==> src/rtl/mips16_control_fsm_if.sv <==
// Control-unit bundle: IR/ALU/memory inputs in, datapath selects and enables out.
// The master modport is the control FSM; the slave modport is the datapath side.
interface mips16_control_fsm_if;
    logic [15:0] instr;
    logic        zero;
    logic        mem_ready;
    logic [3:0]  alu_sel;
    logic        alu_src_a;
    logic [1:0]  alu_src_b;
    logic        mem_req;
    logic        mem_we;
    logic        iord;
    logic        ir_we;
    logic        pc_we;
    logic [1:0]  pc_src;
    logic        reg_we;
    logic        reg_dst;
    logic        mem_to_reg;
    logic [2:0]  state;
    logic        halted;
    logic        illegal;
    logic        bus_error;

    modport master (
        input  instr, zero, mem_ready,
        output alu_sel, alu_src_a, alu_src_b, mem_req, mem_we, iord, ir_we, pc_we,
               pc_src, reg_we, reg_dst, mem_to_reg, state, halted, illegal, bus_error
    );

    modport slave (
        output instr, zero, mem_ready,
        input  alu_sel, alu_src_a, alu_src_b, mem_req, mem_we, iord, ir_we, pc_we,
               pc_src, reg_we, reg_dst, mem_to_reg, state, halted, illegal, bus_error
    );
endinterface

==> src/rtl/mips16_control_fsm.sv <==
// Multi-cycle MIPS16 main control: 3-5 cycles per instruction plus memory wait cycles;
// mem_req holds until mem_ready, and a stalled access past MEM_TIMEOUT cycles halts with bus_error.
module mips16_control_fsm #(
    parameter int MEM_TIMEOUT = 255
) (
    input  logic                  clk,
    input  logic                  reset,
    mips16_control_fsm_if.master  bus
);
    typedef enum logic [2:0] {
        START  = 3'd0,
        FETCH  = 3'd1,
        DECODE = 3'd2,
        EXEC   = 3'd3,
        MEM    = 3'd4,
        WB     = 3'd5,
        BRANCH = 3'd6,
        HALT   = 3'd7
    } state_t;

    localparam logic [3:0] OP_R0   = 4'h0;
    localparam logic [3:0] OP_R1   = 4'h1;
    localparam logic [3:0] OP_LW   = 4'h3;
    localparam logic [3:0] OP_SW   = 4'h4;
    localparam logic [3:0] OP_BEQ  = 4'h5;
    localparam logic [3:0] OP_BNE  = 4'h6;
    localparam logic [3:0] OP_J    = 4'h7;
    localparam logic [3:0] OP_HALT = 4'hF;
    localparam logic [3:0] ALU_ADD = 4'b0000;

    localparam int CW = (MEM_TIMEOUT > 1) ? $clog2(MEM_TIMEOUT) : 1;
    localparam logic [CW-1:0] TO_LAST = (MEM_TIMEOUT > 0) ? CW'(MEM_TIMEOUT - 1) : '0;

    state_t        cur, nxt;
    logic [3:0]    op_q;
    logic [2:0]    fn_q;
    logic          illegal_q, bus_error_q;
    logic [CW-1:0] wait_cnt;
    logic          to_hit, set_ill, set_berr;
    logic          r_type;

    logic unused_fields;
    assign unused_fields = ^bus.instr[11:3];

    function automatic logic is_illegal(input logic [3:0] op, input logic [2:0] fn);
        case (op)
            4'h0, 4'h2, 4'h3, 4'h4, 4'h5, 4'h6, 4'h7, 4'hF: is_illegal = 1'b0;
            4'h1:    is_illegal = (fn == 3'd6) || (fn == 3'd7);
            default: is_illegal = 1'b1;
        endcase
    endfunction

    assign r_type = (op_q == OP_R0) || (op_q == OP_R1);
    // mem_ready in the terminal wait cycle still completes the access
    assign to_hit = (MEM_TIMEOUT != 0) && (wait_cnt == TO_LAST);

    always_ff @(posedge clk or posedge reset) begin
        if (reset) begin
            cur         <= START;
            op_q        <= '0;
            fn_q        <= '0;
            illegal_q   <= 1'b0;
            bus_error_q <= 1'b0;
            wait_cnt    <= '0;
        end else begin
            cur <= nxt;
            if (cur == DECODE) begin
                op_q <= bus.instr[15:12];
                fn_q <= bus.instr[2:0];
            end
            if (set_ill)
                illegal_q <= 1'b1;
            if (set_berr)
                bus_error_q <= 1'b1;
            if (nxt != cur)
                wait_cnt <= '0;
            else if (((cur == FETCH) || (cur == MEM)) && !bus.mem_ready)
                wait_cnt <= wait_cnt + CW'(1);
        end
    end

    always_comb begin
        nxt            = cur;
        set_ill        = 1'b0;
        set_berr       = 1'b0;
        bus.alu_sel    = ALU_ADD;
        bus.alu_src_a  = 1'b0;
        bus.alu_src_b  = 2'b00;
        bus.mem_req    = 1'b0;
        bus.mem_we     = 1'b0;
        bus.iord       = 1'b0;
        bus.ir_we      = 1'b0;
        bus.pc_we      = 1'b0;
        bus.pc_src     = 2'b00;
        bus.reg_we     = 1'b0;
        bus.reg_dst    = 1'b0;
        bus.mem_to_reg = 1'b0;
        bus.halted     = 1'b0;
        case (cur)
            START: nxt = FETCH;
            FETCH: begin
                bus.mem_req   = 1'b1;
                bus.alu_src_b = 2'b01;
                if (bus.mem_ready) begin
                    bus.ir_we = 1'b1;
                    bus.pc_we = 1'b1;
                    nxt       = DECODE;
                end else if (to_hit) begin
                    set_berr = 1'b1;
                    nxt      = HALT;
                end
            end
            DECODE: begin
                if (is_illegal(bus.instr[15:12], bus.instr[2:0])) begin
                    set_ill = 1'b1;
                    nxt     = HALT;
                end else begin
                    case (bus.instr[15:12])
                        OP_HALT:               nxt = HALT;
                        OP_BEQ, OP_BNE, OP_J:  nxt = BRANCH;
                        default:               nxt = EXEC;
                    endcase
                end
            end
            EXEC: begin
                bus.alu_src_a = 1'b1;
                if (r_type) begin
                    bus.alu_sel   = {op_q[0], fn_q};
                    bus.alu_src_b = 2'b00;
                end else begin
                    bus.alu_src_b = 2'b10;
                end
                nxt = ((op_q == OP_LW) || (op_q == OP_SW)) ? MEM : WB;
            end
            MEM: begin
                bus.mem_req = 1'b1;
                bus.iord    = 1'b1;
                bus.mem_we  = (op_q == OP_SW);
                if (bus.mem_ready) begin
                    nxt = (op_q == OP_SW) ? FETCH : WB;
                end else if (to_hit) begin
                    set_berr = 1'b1;
                    nxt      = HALT;
                end
            end
            WB: begin
                bus.reg_we     = 1'b1;
                bus.reg_dst    = r_type;
                bus.mem_to_reg = (op_q == OP_LW);
                nxt            = FETCH;
            end
            BRANCH: begin
                if (op_q == OP_J) begin
                    bus.pc_src = 2'b10;
                    bus.pc_we  = 1'b1;
                end else begin
                    bus.alu_src_a = 1'b1;
                    bus.alu_sel   = (op_q == OP_BEQ) ? 4'b1110 : 4'b1111;
                    bus.pc_src    = 2'b01;
                    bus.pc_we     = bus.zero;
                end
                nxt = FETCH;
            end
            HALT:    bus.halted = 1'b1;
            default: nxt = START;
        endcase
    end

    assign bus.state     = cur;
    assign bus.illegal   = illegal_q;
    assign bus.bus_error = bus_error_q;
endmodule

==> src/flat_wrapper.sv <==
// flat-port wrapper written by rule: the top's interface ports become plain ports
module mips16_control_fsm_flat 
#(
    parameter int MEM_TIMEOUT = 255
)
  (clk, reset, bus_instr, bus_zero, bus_mem_ready, bus_alu_sel, bus_alu_src_a, bus_alu_src_b, bus_mem_req, bus_mem_we, bus_iord, bus_ir_we, bus_pc_we, bus_pc_src, bus_reg_we, bus_reg_dst, bus_mem_to_reg, bus_state, bus_halted, bus_illegal, bus_bus_error);
  mips16_control_fsm_if bus_i ();
  input  logic clk;
  input  logic reset;
  input wire logic [$bits(bus_i.instr)-1:0] bus_instr;
  input wire logic [$bits(bus_i.zero)-1:0] bus_zero;
  input wire logic [$bits(bus_i.mem_ready)-1:0] bus_mem_ready;
  output wire logic [$bits(bus_i.alu_sel)-1:0] bus_alu_sel;
  output wire logic [$bits(bus_i.alu_src_a)-1:0] bus_alu_src_a;
  output wire logic [$bits(bus_i.alu_src_b)-1:0] bus_alu_src_b;
  output wire logic [$bits(bus_i.mem_req)-1:0] bus_mem_req;
  output wire logic [$bits(bus_i.mem_we)-1:0] bus_mem_we;
  output wire logic [$bits(bus_i.iord)-1:0] bus_iord;
  output wire logic [$bits(bus_i.ir_we)-1:0] bus_ir_we;
  output wire logic [$bits(bus_i.pc_we)-1:0] bus_pc_we;
  output wire logic [$bits(bus_i.pc_src)-1:0] bus_pc_src;
  output wire logic [$bits(bus_i.reg_we)-1:0] bus_reg_we;
  output wire logic [$bits(bus_i.reg_dst)-1:0] bus_reg_dst;
  output wire logic [$bits(bus_i.mem_to_reg)-1:0] bus_mem_to_reg;
  output wire logic [$bits(bus_i.state)-1:0] bus_state;
  output wire logic [$bits(bus_i.halted)-1:0] bus_halted;
  output wire logic [$bits(bus_i.illegal)-1:0] bus_illegal;
  output wire logic [$bits(bus_i.bus_error)-1:0] bus_bus_error;
  assign bus_i.instr = bus_instr;
  assign bus_i.zero = bus_zero;
  assign bus_i.mem_ready = bus_mem_ready;
  assign bus_alu_sel = bus_i.alu_sel;
  assign bus_alu_src_a = bus_i.alu_src_a;
  assign bus_alu_src_b = bus_i.alu_src_b;
  assign bus_mem_req = bus_i.mem_req;
  assign bus_mem_we = bus_i.mem_we;
  assign bus_iord = bus_i.iord;
  assign bus_ir_we = bus_i.ir_we;
  assign bus_pc_we = bus_i.pc_we;
  assign bus_pc_src = bus_i.pc_src;
  assign bus_reg_we = bus_i.reg_we;
  assign bus_reg_dst = bus_i.reg_dst;
  assign bus_mem_to_reg = bus_i.mem_to_reg;
  assign bus_state = bus_i.state;
  assign bus_halted = bus_i.halted;
  assign bus_illegal = bus_i.illegal;
  assign bus_bus_error = bus_i.bus_error;
  mips16_control_fsm #(.MEM_TIMEOUT(MEM_TIMEOUT)) u_core (.clk(clk), .reset(reset), .bus(bus_i));
endmodule
==> config.mk <==
export PLATFORM = asap7
export DESIGN_NAME = mips16_control_fsm_flat
export DESIGN_NICKNAME = d
export VERILOG_FILES = /design/src/rtl/mips16_control_fsm_if.sv /design/src/rtl/mips16_control_fsm.sv /design/src/flat_wrapper.sv
export SDC_FILE = /design/constraint.sdc
export NUM_CORES = 1
export LEC_CHECK = 0
export BUFFER_PORTS_ARGS = -buffer_cell BUFx4_ASAP7_75t_R
export CAP_MARGIN = 10
export CORE_UTILIZATION = 57
export CORNER = TC
export DETAILED_ROUTE_END_ITERATION = 16
export MAX_ROUTING_LAYER = M5
export PLACE_DENSITY = 0.92
export SYNTH_ARGS = -nofsm -noshare
export SYNTH_HDL_FRONTEND = slang
export SYNTH_SLANG_ARGS = --single-unit
==> constraint.sdc <==
# times in ps, capacitances in fF
create_clock -name clk -period 595 [get_ports clk]
set_input_delay 119 -clock clk [delete_from_list [all_inputs] [get_ports clk]]
set_output_delay 119 -clock clk [all_outputs]
set_load 5 [all_outputs]
==> asap7_excerpts/config.mk <==
# Excerpt of asap7/config.mk
# A value set with ?= is a default, which the design's own settings replace.
export DONT_USE_CELLS          = *x1p*_ASAP7* *xp*_ASAP7*
export DONT_USE_CELLS          += SDF* ICG*
export IO_PLACER_H             ?= M4
export IO_PLACER_V             ?= M5
export MIN_ROUTING_LAYER       ?= M2
export MIN_CLK_ROUTING_LAYER   ?= M4
export MAX_ROUTING_LAYER       ?= M7
==> asap7_excerpts/tech.lef <==
# Excerpt of asap7/lef/asap7_tech_1x_201209.lef
LAYER M2
  TYPE ROUTING ;
  DIRECTION HORIZONTAL ;
  WIDTH 0.018 ;
  PITCH 0.045 0.036 ;
END M2
LAYER M3
  TYPE ROUTING ;
  DIRECTION VERTICAL ;
  PITCH 0.036 ;
  WIDTH 0.018 ;
END M3
LAYER M4
  TYPE ROUTING ;
  DIRECTION HORIZONTAL ;
  PITCH 0.048 ;
  WIDTH 0.024 ;
END M4
LAYER M5
  TYPE ROUTING ;
  DIRECTION VERTICAL ;
  PITCH 0.048 ;
  WIDTH 0.024 ;
END M5
LAYER M6
  TYPE ROUTING ;
  DIRECTION HORIZONTAL ;
  PITCH 0.064 ;
  WIDTH 0.032 ;
END M6
LAYER M7
  TYPE ROUTING ;
  DIRECTION VERTICAL ;
  PITCH 0.064 ;
  WIDTH 0.032 ;
  TYPE ROUTING ;
  DIRECTION VERTICAL ;
END M7
# Excerpt of asap7/lef/asap7sc7p5t_28_R_1x_220121a.lef
SITE asap7sc7p5t
  CLASS CORE ;
  SIZE 0.054 BY 0.270 ;
END asap7sc7p5t
==> asap7_excerpts/setRC.tcl <==
# Excerpt of asap7/setRC.tcl
# kohm/um and fF/um, for estimates until the routed wires are extracted.
set_layer_rc -layer M2 -resistance 4.62311E-02 -capacitance 1.84542E-01
set_layer_rc -layer M3 -resistance 3.63251E-02 -capacitance 1.53955E-01
set_layer_rc -layer M4 -resistance 2.03083E-02 -capacitance 1.89434E-01
set_layer_rc -layer M5 -resistance 1.93005E-02 -capacitance 1.71593E-01
set_layer_rc -layer M6 -resistance 1.18619E-02 -capacitance 1.76146E-01
set_layer_rc -layer M7 -resistance 1.25311E-02 -capacitance 1.47030E-01
set_wire_rc -signal -resistance 3.23151E-02 -capacitance 1.73323E-01
set_wire_rc -clock -resistance 5.13971E-02 -capacitance 1.44549E-01
==> asap7_excerpts/cells.lib <==
/* Parts of the Liberty data used for synthesis and timing (excerpt, values as in the source). It
   holds, for a selection of cell families, the type with the most total area after synthesis of the
   first run. It also covers part of the worst setup path after synthesis of the first run. Some of
   that path's arcs have their delay table, in full. The other tables are samples, cut to their
   first index points. All files have the units and conditions of the first. Everything else is left
   out. */
/* asap7/lib/NLDM/asap7sc7p5t_AO_RVT_TT_nldm_211120.lib.gz */
library (asap7sc7p5t_AO_RVT_TT_nldm_211120) {
  delay_model : table_lookup;
  capacitive_load_unit (1,ff);
  leakage_power_unit : "1pW";
  time_unit : "1ps";
  voltage_unit : "1V";
  nom_temperature : 25;
  nom_voltage : 0.7;
  operating_conditions (PVT_0P7V_25C) {
    process : 1;
    temperature : 25;
    voltage : 0.7;
  }
  cell (AO21x1_ASAP7_75t_R) {
    area : 0.08748;
    leakage_power () {
      value : 121.333;
    }
    pin (Y) {
      direction : output;
      function : "(A1 * A2) + (B)";
    }
    pin (A1) {
      direction : input;
      capacitance : 0.556025;
    }
    pin (A2) {
      direction : input;
      capacitance : 0.57002;
    }
    pin (B) {
      direction : input;
      capacitance : 0.570737;
    }
  }
}
/* asap7/lib/NLDM/asap7sc7p5t_INVBUF_RVT_TT_nldm_220122.lib.gz */
library (asap7sc7p5t_INVBUF_RVT_TT_nldm_211120) {
  lu_table_template (delay_template_7x7_x1) {
    variable_1 : input_net_transition;
    variable_2 : total_output_net_capacitance;
  }
  cell (BUFx3_ASAP7_75t_R) {
    area : 0.08748;
    pin (Y) {
      direction : output;
      function : "A";
      timing () {
        related_pin : "A";
        timing_sense : positive_unate;
        timing_type : combinational;
        cell_rise (delay_template_7x7_x1) {
          index_1 ("5, 10, 20, 40, 80, 160, 320");
          index_2 ("1.44, 2.88, 5.76, 11.52, 23.04, 46.08, 92.16");
          values ( \
            "15.3359, 17.743, 21.9643, 29.8402, 45.2127, 75.7325, 136.685", \
            "17.108, 19.5031, 23.7218, 31.6066, 46.9681, 77.5072, 138.462", \
            "20.3993, 22.7706, 26.961, 34.7612, 50.1283, 80.6707, 141.619", \
            "25.6271, 28.069, 32.3295, 40.228, 55.5787, 85.9752, 146.954", \
            "32.6833, 35.2581, 39.5581, 47.4627, 62.842, 93.3083, 154.336", \
            "41.9449, 44.8229, 49.3642, 57.2867, 72.6131, 103.187, 164.469", \
            "53.6869, 56.99, 62.0785, 70.2437, 85.4655, 115.86, 176.886" \
          );
        }
      }
    }
    pin (A) {
      direction : input;
      capacitance : 0.62959;
    }
  }
  cell (INVx1_ASAP7_75t_R) {
    area : 0.04374;
    leakage_power () {
      value : 51.1588;
    }
    pin (Y) {
      direction : output;
      function : "!A";
    }
    pin (A) {
      direction : input;
      capacitance : 0.619928;
    }
  }
}
/* asap7/lib/NLDM/asap7sc7p5t_OA_RVT_TT_nldm_211120.lib.gz */
library (asap7sc7p5t_OA_RVT_TT_nldm_211120) {
  cell (OA21x2_ASAP7_75t_R) {
    area : 0.10206;
    leakage_power () {
      value : 177.822;
    }
    pin (Y) {
      direction : output;
      function : "(A1 * B) + (A2 * B)";
    }
    pin (A1) {
      direction : input;
      capacitance : 0.554684;
    }
    pin (A2) {
      direction : input;
      capacitance : 0.584891;
    }
    pin (B) {
      direction : input;
      capacitance : 0.572654;
    }
  }
}
/* asap7/lib/NLDM/asap7sc7p5t_SEQ_RVT_TT_nldm_220123.lib */
library (asap7sc7p5t_SEQ_RVT_TT_nldm_220123) {
  power_lut_template (passive_power_template_7x1) {
    variable_1 : input_transition_time;
  }
  cell (DFFASRHQNx1_ASAP7_75t_R) {
    area : 0.37908;
    leakage_power () {
      value : 288.555;
    }
    pin (QN) {
      direction : output;
      function : "IQN";
    }
    pin (CLK) {
      direction : input;
      capacitance : 0.462899;
      internal_power () {
        when : "(!D * !RESETN * !SETN * !QN)";
        rise_power (passive_power_template_7x1) {
          index_1 ("5, 10, 20");
          values ( \
            "0.267014, 0.264108, 0.259228" \
          );
        }
      }
    }
    pin (D) {
      direction : input;
      capacitance : 0.561679;
    }
    pin (RESETN) {
      direction : input;
      capacitance : 0.73979;
    }
    pin (SETN) {
      direction : input;
      capacitance : 1.07945;
    }
    ff (IQN,IQNN) {
      clear : "!SETN";
      clocked_on : "CLK";
      next_state : "!D";
      preset : "!RESETN";
    }
  }
}
/* asap7/lib/NLDM/asap7sc7p5t_SIMPLE_RVT_TT_nldm_211120.lib.gz */
library (asap7sc7p5t_SIMPLE_RVT_TT_nldm_211120) {
  lu_table_template (delay_template_7x7_x1) {
    variable_1 : input_net_transition;
    variable_2 : total_output_net_capacitance;
  }
  cell (AND4x1_ASAP7_75t_R) {
    area : 0.10206;
    pin (Y) {
      direction : output;
      function : "(A * B * C * D)";
      timing () {
        related_pin : "D";
        timing_sense : positive_unate;
        timing_type : combinational;
        cell_rise (delay_template_7x7_x1) {
          index_1 ("5, 10, 20, 40, 80, 160, 320");
          index_2 ("0.72, 1.44, 2.88, 5.76, 11.52, 23.04, 46.08");
          values ( \
            "29.5886, 33.749, 40.7354, 53.0173, 76.1411, 121.677, 212.504", \
            "30.4969, 34.6569, 41.6379, 53.9234, 77.0467, 122.586, 213.414", \
            "32.0554, 36.2086, 43.1849, 55.4628, 78.6047, 124.145, 214.974", \
            "34.6562, 38.8643, 45.865, 58.1706, 81.3226, 126.866, 217.701", \
            "38.5655, 42.8539, 50.0161, 62.5208, 85.8363, 131.424, 222.226", \
            "44.3207, 48.7929, 56.1568, 68.806, 92.2608, 138.17, 229.015", \
            "52.2976, 57.1565, 64.9363, 77.9742, 101.703, 147.589, 238.849" \
          );
        }
      }
    }
    pin (A) {
      direction : input;
      capacitance : 0.59462;
    }
    pin (B) {
      direction : input;
      capacitance : 0.552521;
    }
    pin (C) {
      direction : input;
      capacitance : 0.549304;
    }
    pin (D) {
      direction : input;
      capacitance : 0.567779;
    }
  }
  cell (NAND2x1_ASAP7_75t_R) {
    area : 0.08748;
    leakage_power () {
      value : 91.2355;
    }
    pin (Y) {
      direction : output;
      function : "(!A) + (!B)";
    }
    pin (A) {
      direction : input;
      capacitance : 0.990183;
    }
    pin (B) {
      direction : input;
      capacitance : 0.990331;
    }
  }
}
# == Word level (Yosys, flattened, before mapping) ==
# Cells that the tools add are included.
# Widths: inputs -> output; s select.
# word_totals
wordCells,83
inputBits,20
reg_bits,20
out_inout_bits,23
# op_classes
n_eq_ne,24
addsub,1
n_reduce_logical,14
muxes,38
# ops
op,count
$eq 4x3->1 const B,7
$mux 1,19
$eq 3x3->1 const B,6
$mux 8,2
$mux 3,5
$pmux 3 s5,1
$eq 4x2->1 const B,3
$add 8x1->8 const B,1
$eq 4x1->1 const B,2
$eq 8x8->1 const B,1
$logic_not 4->1,2
$mux 4,2
$pmux 4 s2,1
$reduce_or 8->1,1
$eq 3x2->1 const B,2
$mux 2,3
$pmux 1 s2,3
$pmux 3 s2,1
$reduce_or 3->1,2
$eq 4x4->1 const B,1
$logic_or 1x1->1,4
$pmux 2 s2,1
$eq 3x1->1 const B,1
$logic_not 3->1,1
5 further kinds,5

# == Logic depth before layout (Yosys ltp) ==
# Gate-level depths: netlist of the first run.
# logic_depth
word_depth,8
ltp_mapped,8
depth_no_buf,6

# == Worst setup path after synthesis of the first run ==
# OpenSTA, ideal clock, no wires.
# synth_path
path_kind,register to output
startpoint,reg u_core.cur[2] (netlist: u_core.bus.state[2])
endpoint,out bus_pc_we
n_path_buf,2
arrival_ps,261.8
path_stages_with_launch,7
slack_ps,214.2
required_time_ps,476.0
cell_sequence,DFFASRHQNx1 BUFx3 INVx1 BUFx3 AND3x1 AND4x1 AO221x1
# synth_via
elab_chain_cells,2
word_cells_on_any_way,3
cone_classes,2 x eq/ne; 1 x mux
# synth_rtl
item,line_no,rtl
start: declaration,mips16_control_fsm.sv:34,"state_t cur, nxt;"
start signal: assignment,mips16_control_fsm.sv:66,cur <= nxt;
$eq 3x3->1 or $eq 3x1->1 (tied branches),mips16_control_fsm.sv:99,case (cur)
$pmux 1 s2 *,mips16_control_fsm.sv:99,
end: declaration,flat_wrapper.sv:20,output wire logic [$bits(bus_i.pc_we)-1:0] bus_pc_we;
# Mark *: on every way between the ends. The rest lies on a longest branch, timed or not.

# == Final worst setup path of the first run ==
# Same ends and word-level chain as after synthesis.

# == The excerpt's cells in the synthesized netlist of the first run ==
# synth_cells_by_type
cell,count,area_um2
DFFASRHQNx1,20,7.582
NAND2x1,14,1.225
OA21x2,11,1.123
AO21x1,11,0.962
INVx1,17,0.744
AND4x1,4,0.408
BUFx3,2,0.175
other types (28),72,7.742
total,151,19.960

# == Cell delays on the worst setup path before layout of the first run ==
# OpenSTA, ideal clock, no wires.
# synth_path_start
path_kind,register to output
launch_clk_at_ps,0.0
# synth_arcs
cell,pins,edges,in_slew_ps,fanout,load_cap_fF,arc_delay_ps,t_out_ps
DFFASRHQNx1,CLK->QN,rise->fall,0.0,1,0.63,49.9,49.9
BUFx3,A->Y,fall->fall,20.4,9,4.83,26.9,76.8
INVx1,A->Y,fall->rise,15.6,2,1.11,12.1,88.9
BUFx3,A->Y,rise->rise,14.3,10,11.02,32.3,121.2
AND3x1,A->Y,rise->rise,36.1,4,2.03,36.5,157.7
AND4x1,D->Y,rise->rise,24.3,2,5.48,54.8,212.5
AO221x1,C->Y,rise->rise,54.8,1,5.00,49.2,261.8
# synth_capture
arrival_ps,261.8
required_time_ps,476.0
slack_ps,214.2

==> impl_results.md, run 1 <==
* Status: finished, final reports clean
* Tcrit/Tclk final at 75.86%
* Total wire length at 392 um
* Drt initial violations at 42
* Initial core utilization at 59.81%
* P_int at 0.1346 mW
* Inserted Diodes at 0
* Net Sw Frac at 47.61%
* TritonRoute pass-1 iters at 3
* Antenna-violating nets left at 0
* Ports at 43
* Worst-path fanout max at 11
* Clock power share at 9.0%
* TritonCTS Buffers at 3
* Pre-CTS setup slack at 204.7 ps
* Core ar. at 33.37 um^2
* P_leak at 19.28 nW
* Post_cts resized at 0
* Die Width at 7.917 um
* Critical Path Max Stage Delay at 91 ps
* Setup TNS at 0 ps
* CP Class: reg -> out
* Area growth from synthesis to layout at 24.76%
* DR WL/cell at 1.640 um
* H-Tree Level Count at 1
* Post-synthesis cell type count at 35
* Critical Path AT at 332 ps
* Overall power at 0.2569 mW
* Seq/Total Area, Yosys at 37.98%
* Post-synth top area share at 37.98%
* Critical path's slowest cell: DFFASRHQNx1
* Die H at 7.917 um
* Worst Path Required at 476 ps
* DRC at 0
* Area leader, netlist: DFFASRHQNx1
* Final setup fails at 0
* Max clock buf depth at 2
* Rows at 21
* Power share of the combinational group at 61.4%
* Cell Chain, Critical Path: INVx1 -> AND3x1 -> AND4x1 -> AO221x1 -> BUFx4
* Vias in the first global route at 1474
* Syn Area/Cell at 0.1322 um^2
* Actual slew at the worst max-slew pin at 172.6 ps
* Sequential share of power at 29.6%
* Cts hold-fix bufs at 0
* Clock latency on the worst-skew pair at 48 ps
* Die area at 62.68 um^2
* Startpoint Class: flip-flop
* Final core occ at 74.62%
* Final Hold Viols at 0
* Gr usage total at 10.83%
* Syn Inst Count at 151
* First-pass GRT wire length at 655 um
* Top post-synthesis cells by area: DFFASRHQNx1 (38%), NAND2x1 (6.1%), OA21x2 (5.6%)
* Setup Skew at 5.029 ps
* Synthesized flop and latch total at 20
* FILL cells at 153
* P_sw at 0.1223 mW
* IO Port Bufs at 33
* Max Slew Vio Count at 0
* Max Cap Viol at 0
* Fin worst setup slack at 143.6 ps
* Final worst path period need at 451.4 ps
* Worst rel slew slack at 46.06%
* R2R Setup Slk at 212 ps
* Overflow after GRT at 0
* Yosys warns at 1
* Pwr dens at 10310 mW/mm^2
* Layout net count at 218
* Clk root buf: BUFx2
* CTS Sinks at 20
* Largest net degree at the start of global routing at 21
* Vias/cell at 6.690
* CTS tree: done
* Via count at 1599
* Maximum VDD drop at 8.040 mV
* Post CTS Setup Buffer Count at 0
* Placed wire-length estimate at 306.4 um
* HP Class: reg -> reg
* Routability cong. at 0.5577
* Crit end category: output port
* Share of layout cells above drive strength 1 at 38.07%
* Post-Syn Area at 19.96 um^2
* CTS clk-pin slew, worst paths at 35 ps
* RSZ-0062 raised after global routing: false
* F_max at 2215 MHz
## metal layers
metal | routed length (um) | part of all wire, % | vias up | GRT usage (%)
M7 | 0 | 0 | - | -
M5 | 13 | 3.3 | 0 | 2.214
M1 | - | - | 598 | -
M6 | 0 | 0 | 0 | -
M3 | 195 | 50 | 128 | 16.81
M4 | 44 | 11 | 18 | 2.342
M2 | 138 | 35 | 855 | 19.15
## state kept, by name, indices dropped and copies added, names as in the netlist
name / flops
u_core.bus.bus_error: 1
u_core.op_q: 4
u_core.wait_cnt: 8
u_core.bus.state: 3
u_core.fn_q: 3
u_core.bus.illegal: 1
## critical path: cells and delay by family, from the launching register on
kind / cells / cell delay (ps)
buffers and inverters: 2 / 86
AOI/OAI and AO/OA: 1 / 22
DFF: 1 / 91
and+or+nand+nor: 2 / 83
## layout make-up
type                            instances  area [um^2]  area share [%]
Timing Repair Buffer                   33        3.368           13.52
Clock buffer                            4       0.3937           1.581
Inverter                               18       0.8311           3.337
Multi-Input combinational cell        102        10.63           42.68
Tie cell                               20       0.8748           3.513
Tap cell                               42        1.225           4.918
Sequential cell                        20        7.582           30.45
## cell families after synthesis
| logic type | synth area share, % |
|---|---|
| flops | 37.98 |
| xor+xnor | 3.287 |
| buf+inv | 8.546 |
| compound gates | 18.70 |
| other cells | 0.2191 |
| simple gates | 31.26 |
## power groups by stage
stage / logic [mW] / registers [mW] / clock network [mW]
final: 0.158 / 0.0760 / 0.0231
after global routing: 0.164 / 0.0776 / 0.0246
after CTS: 0.158 / 0.0755 / 0.0236
after detailed placement: 0.157 / 0.0768 / 0
after global placement: 0.155 / 0.0760 / 0
after floorplan: 0.150 / 0.0588 / 0
## stage by stage
stage               cells  instance area [um^2]  hold WS [ps]
floorplan             170                 20.79         53.65
global placement      235                 24.51         55.63
detailed placement    235                 24.51         56.41
CTS                   239                 24.90         55.17
global route          239                 24.90         56.21
finish                239                 24.90         54.81
## cells in the mapped netlist, drive strengths merged
| library cell | count |
|---|---|
| OAI21 | 5 |
| AO22 | 1 |
| AO21 | 11 |
| OA211 | 2 |
| TIEHI | 1 |
| NOR2 | 5 |
| OR4 | 6 |
| OA21 | 11 |
| NOR3 | 1 |
| AND2 | 6 |
| AND5 | 3 |
| INV | 18 |
| OR2 | 2 |
| XOR2 | 2 |
| OA31 | 1 |
| AND3 | 8 |
| BUF | 10 |
| OA222 | 1 |
| AO221 | 2 |
| XNOR2 | 2 |
| NAND2 | 15 |
| OR3 | 8 |
| OR5 | 1 |
| DFFASRHQN | 20 |
| AND4 | 9 |
## final timing paths
| check | cells after the start | end | from |
|---|---|---|---|
| worst max-delay path | 5 | bus_pc_we | u_core.bus.state[2] |
| worst min-delay path | 1 | u_core.bus.illegal | u_core.bus.illegal |
| worst max register to register | 6 | u_core.wait_cnt[6] | u_core.bus.state[0] |
| worst min register to register | 1 | u_core.bus.illegal | u_core.bus.illegal |
| max in group asynchronous | 2 | u_core.wait_cnt[0] | reset |
| min in group asynchronous | 2 | u_core.wait_cnt[6] | reset |
## cell usage in the layout, fill, tap and decap left out, types with 2 or more instances in the layout
cell type and instances:
OR3x1 8, AO21x1 11, INVx1 17, AND5x1 3, OA211x2 2, NOR2x1 4, AND4x1 4, BUFx4 33
OAI21x1 5, AND2x2 6, XOR2x2 2, AND3x1 5, TIEHIx1 20, OA21x2 11, NAND2x1 14, OR2x2 2
OR4x1 6, AND4x2 5, AND3x2 3, BUFx2 3, DFFASRHQNx1 20
(Power assumes the default switching activity.)
==> run 2: changes to the inputs <==
ABC_AREA = 1   (was unset)
CORE_UTILIZATION = 55   (was 57)
PLACE_DENSITY = 0.88   (was 0.92)
clock period = 470 ps   (was 595 ps; I/O delays follow)
==> impl_results.md, run 2 <==
* Routability cong. at 0.5672 (was 0.5577)
* Crit end category: output port (unchanged)
* Startpoint Class: flip-flop (unchanged)
* Ports at 43 (unchanged)
* Most frequent cell after synthesis: INVx1 (was DFFASRHQNx1)
* F_max at 2486 MHz
* Actual slew at the worst max-slew pin at 168.3 ps (was 172.6 ps)
* Worst Path Required at 376 ps (was 476 ps)
* HP Class: reg -> reg (unchanged)
* Clk root buf: BUFx2 (unchanged)
* Core ar. at 39.91 um^2 (was 33.37 um^2)
* IO Port Bufs at 33 (unchanged)
* Final Hold Viols at 0 (unchanged)
* Setup TNS at 0 ps (unchanged)
* CTS Sinks at 20 (unchanged)
* Sequential share of power at 23.0% (was 29.6%)
* Initial core utilization at 57.65% (was 59.81%)
* Critical Path AT at 308 ps (was 332 ps)
* Vias/cell at 5.836 (was 6.690)
* Post-synth top area share at 32.95% (was 37.98%)
* Drt initial violations at 22 (was 42)
* Maximum VDD drop at 3.900 mV (was 8.040 mV)
* Post-Place Cell Area at 27.79 um^2 (was 24.51 um^2)
* Storage element area at 7.582 um^2 (unchanged)
* Most used DFF post-synth: DFFASRHQNx1 (unchanged)
* Syn Inst Count at 177 (was 151)
* Seq/Total Area, Yosys at 32.95% (was 37.98%)
* Die Width at 8.467 um (was 7.917 um)
* Overall power at 0.3643 mW (was 0.2569 mW)
* Placed cell count at 270 (was 235)
* Post-Syn Area at 23.01 um^2 (was 19.96 um^2)
* Via count at 1599 (unchanged)
* H-Tree Level Count at 1 (unchanged)
* Cts hold-fix bufs at 0 (unchanged)
* TritonRoute pass-1 iters at 3 (unchanged)
* Pwr dens at 12970 mW/mm^2 (was 10310 mW/mm^2)
* Tcrit/Tclk final at 85.59%
* Total wire length at 398 um (was 392 um)
* Worst-path fanout max at 7 (was 11)
* Fin worst setup slack at 67.74 ps (was 143.6 ps)
* Design area at 28.08 um^2 (was 24.90 um^2)
* Max Slew Vio Count at 0 (unchanged)
* Placed wire-length estimate at 325.3 um (was 306.4 um)
* Final setup fails at 0 (unchanged)
* Share of layout cells above drive strength 1 at 30.70% (was 38.07%)
* DRC at 0 (unchanged)
* Max clock buf depth at 2 (unchanged)
* Top Registers: u_core.wait_cnt x8, u_core.op_q x4 (unchanged)
* Net Sw Frac at 54.02% (was 47.61%)
* Largest net degree at the start of global routing at 21 (unchanged)
* Top post-synthesis cells by area: DFFASRHQNx1 (33%), NAND2x1 (7.6%), NOR3x1 (6.3%) (was DFFASRHQNx1 (38%), NAND2x1 (6.1%), OA21x2 (5.6%))
* Max reg flops at 8 (unchanged)
* Commonest non-fill, non-tap cell in the layout: BUFx4 (unchanged)
* Synthesized flop and latch total at 20 (unchanged)
* DR WL/cell at 1.453 um (was 1.640 um)
* Fin cells at 274 (was 239)
* Area leader, netlist: DFFASRHQNx1 (unchanged)
* Overflow after GRT at 0 (unchanged)
* Power share of the combinational group at 70.4% (was 61.4%)
* Final worst path period need at 402.3 ps
* Share of synthesized registers carrying an async set or reset at 100.0% (unchanged)
* CTS clk-pin slew, worst paths at 38 ps (was 35 ps)
* Max Cap Viol at 0 (unchanged)
* Synth top cells by count: INVx1 (25), DFFASRHQNx1 (20), NAND2x1 (20) (was DFFASRHQNx1 (20), INVx1 (17), NAND2x1 (14))
* P_sw at 0.1968 mW (was 0.1223 mW)
* Pre-CTS setup slack at 127.2 ps (was 204.7 ps)
* P_leak at 21.60 nW (was 19.28 nW)
* P_int at 0.1675 mW (was 0.1346 mW)
* Inserted Diodes at 0 (unchanged)
* CTS tree: done (unchanged)
* Die area at 71.69 um^2 (was 62.68 um^2)
* TritonCTS Buffers at 3 (unchanged)
* Multi-input logic area at 13.17 um^2 (was 10.63 um^2)
* Rows at 23 (was 21)
* Status: finished, final reports clean (unchanged)
* Clock latency on the worst-skew pair at 48 ps (about the same)
* Die H at 8.467 um (was 7.917 um)
* Yosys warns at 1 (unchanged)
* CP Class: reg -> out (unchanged)
* Syn Area/Cell at 0.1300 um^2 (was 0.1322 um^2)
* RSZ-0062 raised after global routing: false (unchanged)
* FILL cells at 211 (was 153)
* Gr usage total at 9.812% (was 10.83%)
* Setup Skew at 4.732 ps (was 5.029 ps)
* Worst rel slew slack at 47.41% (was 46.06%)
* Layout net count at 249 (was 218)
* Most flops, register: u_core.wait_cnt (unchanged)
* First-pass GRT wire length at 673 um (was 655 um)
* Clock power share at 6.6% (was 9.0%)
* Vias in the first global route at 1518 (was 1474)
* Final hold slack at 65.34 ps (was 54.81 ps)
* Final core occ at 70.37% (was 74.62%)
* Post_cts resized at 0 (unchanged)
* Antenna-violating nets left at 0 (unchanged)
* Area growth from synthesis to layout at 22.05% (was 24.76%)
* Commonest cells after routing, fill and taps aside: BUFx4 (33), INVx1 (25), NAND2x1 (20), DFFASRHQNx1 (20), TIEHIx1 (20) (was BUFx4 (33), DFFASRHQNx1 (20), TIEHIx1 (20), INVx1 (17), NAND2x1 (14))
* Post-synthesis cell type count at 32 (was 35)
* Post CTS Setup Buffer Count at 0 (unchanged)
## run 2: path summary, 6_finish.rpt
check                                      from                    to  slack (ps)  depth (start not counted)
setup / recovery            u_core.bus.state[0]             bus_pc_we          68                          5
hold / removal             u_core.bus.bus_error  u_core.bus.bus_error          65                          2
setup reg to reg            u_core.bus.state[0]    u_core.wait_cnt[5]         142                          8
hold reg to reg            u_core.bus.bus_error  u_core.bus.bus_error          65                          2
max in group asynchronous                 reset  u_core.bus.bus_error         350                          2
min in group asynchronous                 reset        u_core.fn_q[1]          89                          2
## run 2: layer usage
| metal | GRT usage (%) | routed length, um |
|---|---|---|
| M7 | - | 0 |
| M5 | 2.457 | 12 |
| M4 | 2.521 | 46 |
| M6 | - | 0 |
| M2 | 18.32 | 156 |
| M3 | 13.62 | 183 |
## run 2: power by group through the flow
stage | Combinational [mW] | Sequential (mW) | Clock (mW)
3_3_place_gp | 0.256 | 0.0848 | 0
3_5_place_dp | 0.258 | 0.0853 | 0
4_1_cts | 0.258 | 0.0837 | 0.0244
5_1_grt | 0.268 | 0.0849 | 0.0260
6_report | 0.256 | 0.0838 | 0.0241
2_1_floorplan | 0.231 | 0.0751 | 0
## run 2: cell type report
class / instances / area share (%)
Tap cell: 46 / 4.777
Multi-Input combinational cell: 122 / 46.88
Sequential cell: 20 / 27.00
Tie cell: 20 / 3.115
Clock buffer: 3 / 0.7788
Inverter: 28 / 4.881
Clock inverter: 1 / 0.2596
Timing Repair Buffer: 34 / 12.31
## run 2: kinds of logic (layout without fill, tap and decap cells)
| family | after synthesis | in the layout | share of synthesized area (%) |
|---|---|---|---|
| xor gates and xnor gates | 8 | 8 | 5.577 |
| and+or+nand+nor | 87 | 87 | 39.80 |
| DFF | 20 | 20 | 32.95 |
| buffers and inverters | 34 | 66 | 9.632 |
| other | 1 | 20 | 0.1901 |
| AOI/OAI and AO/OA | 27 | 27 | 11.85 |
## run 2: critical path, cell delays in order (launching register included)
cell	delay (ps)
DFFASRHQNx1	113
INVx8	21
AND3x1	33
AND2x2	31
OR3x1	29
BUFx4	31
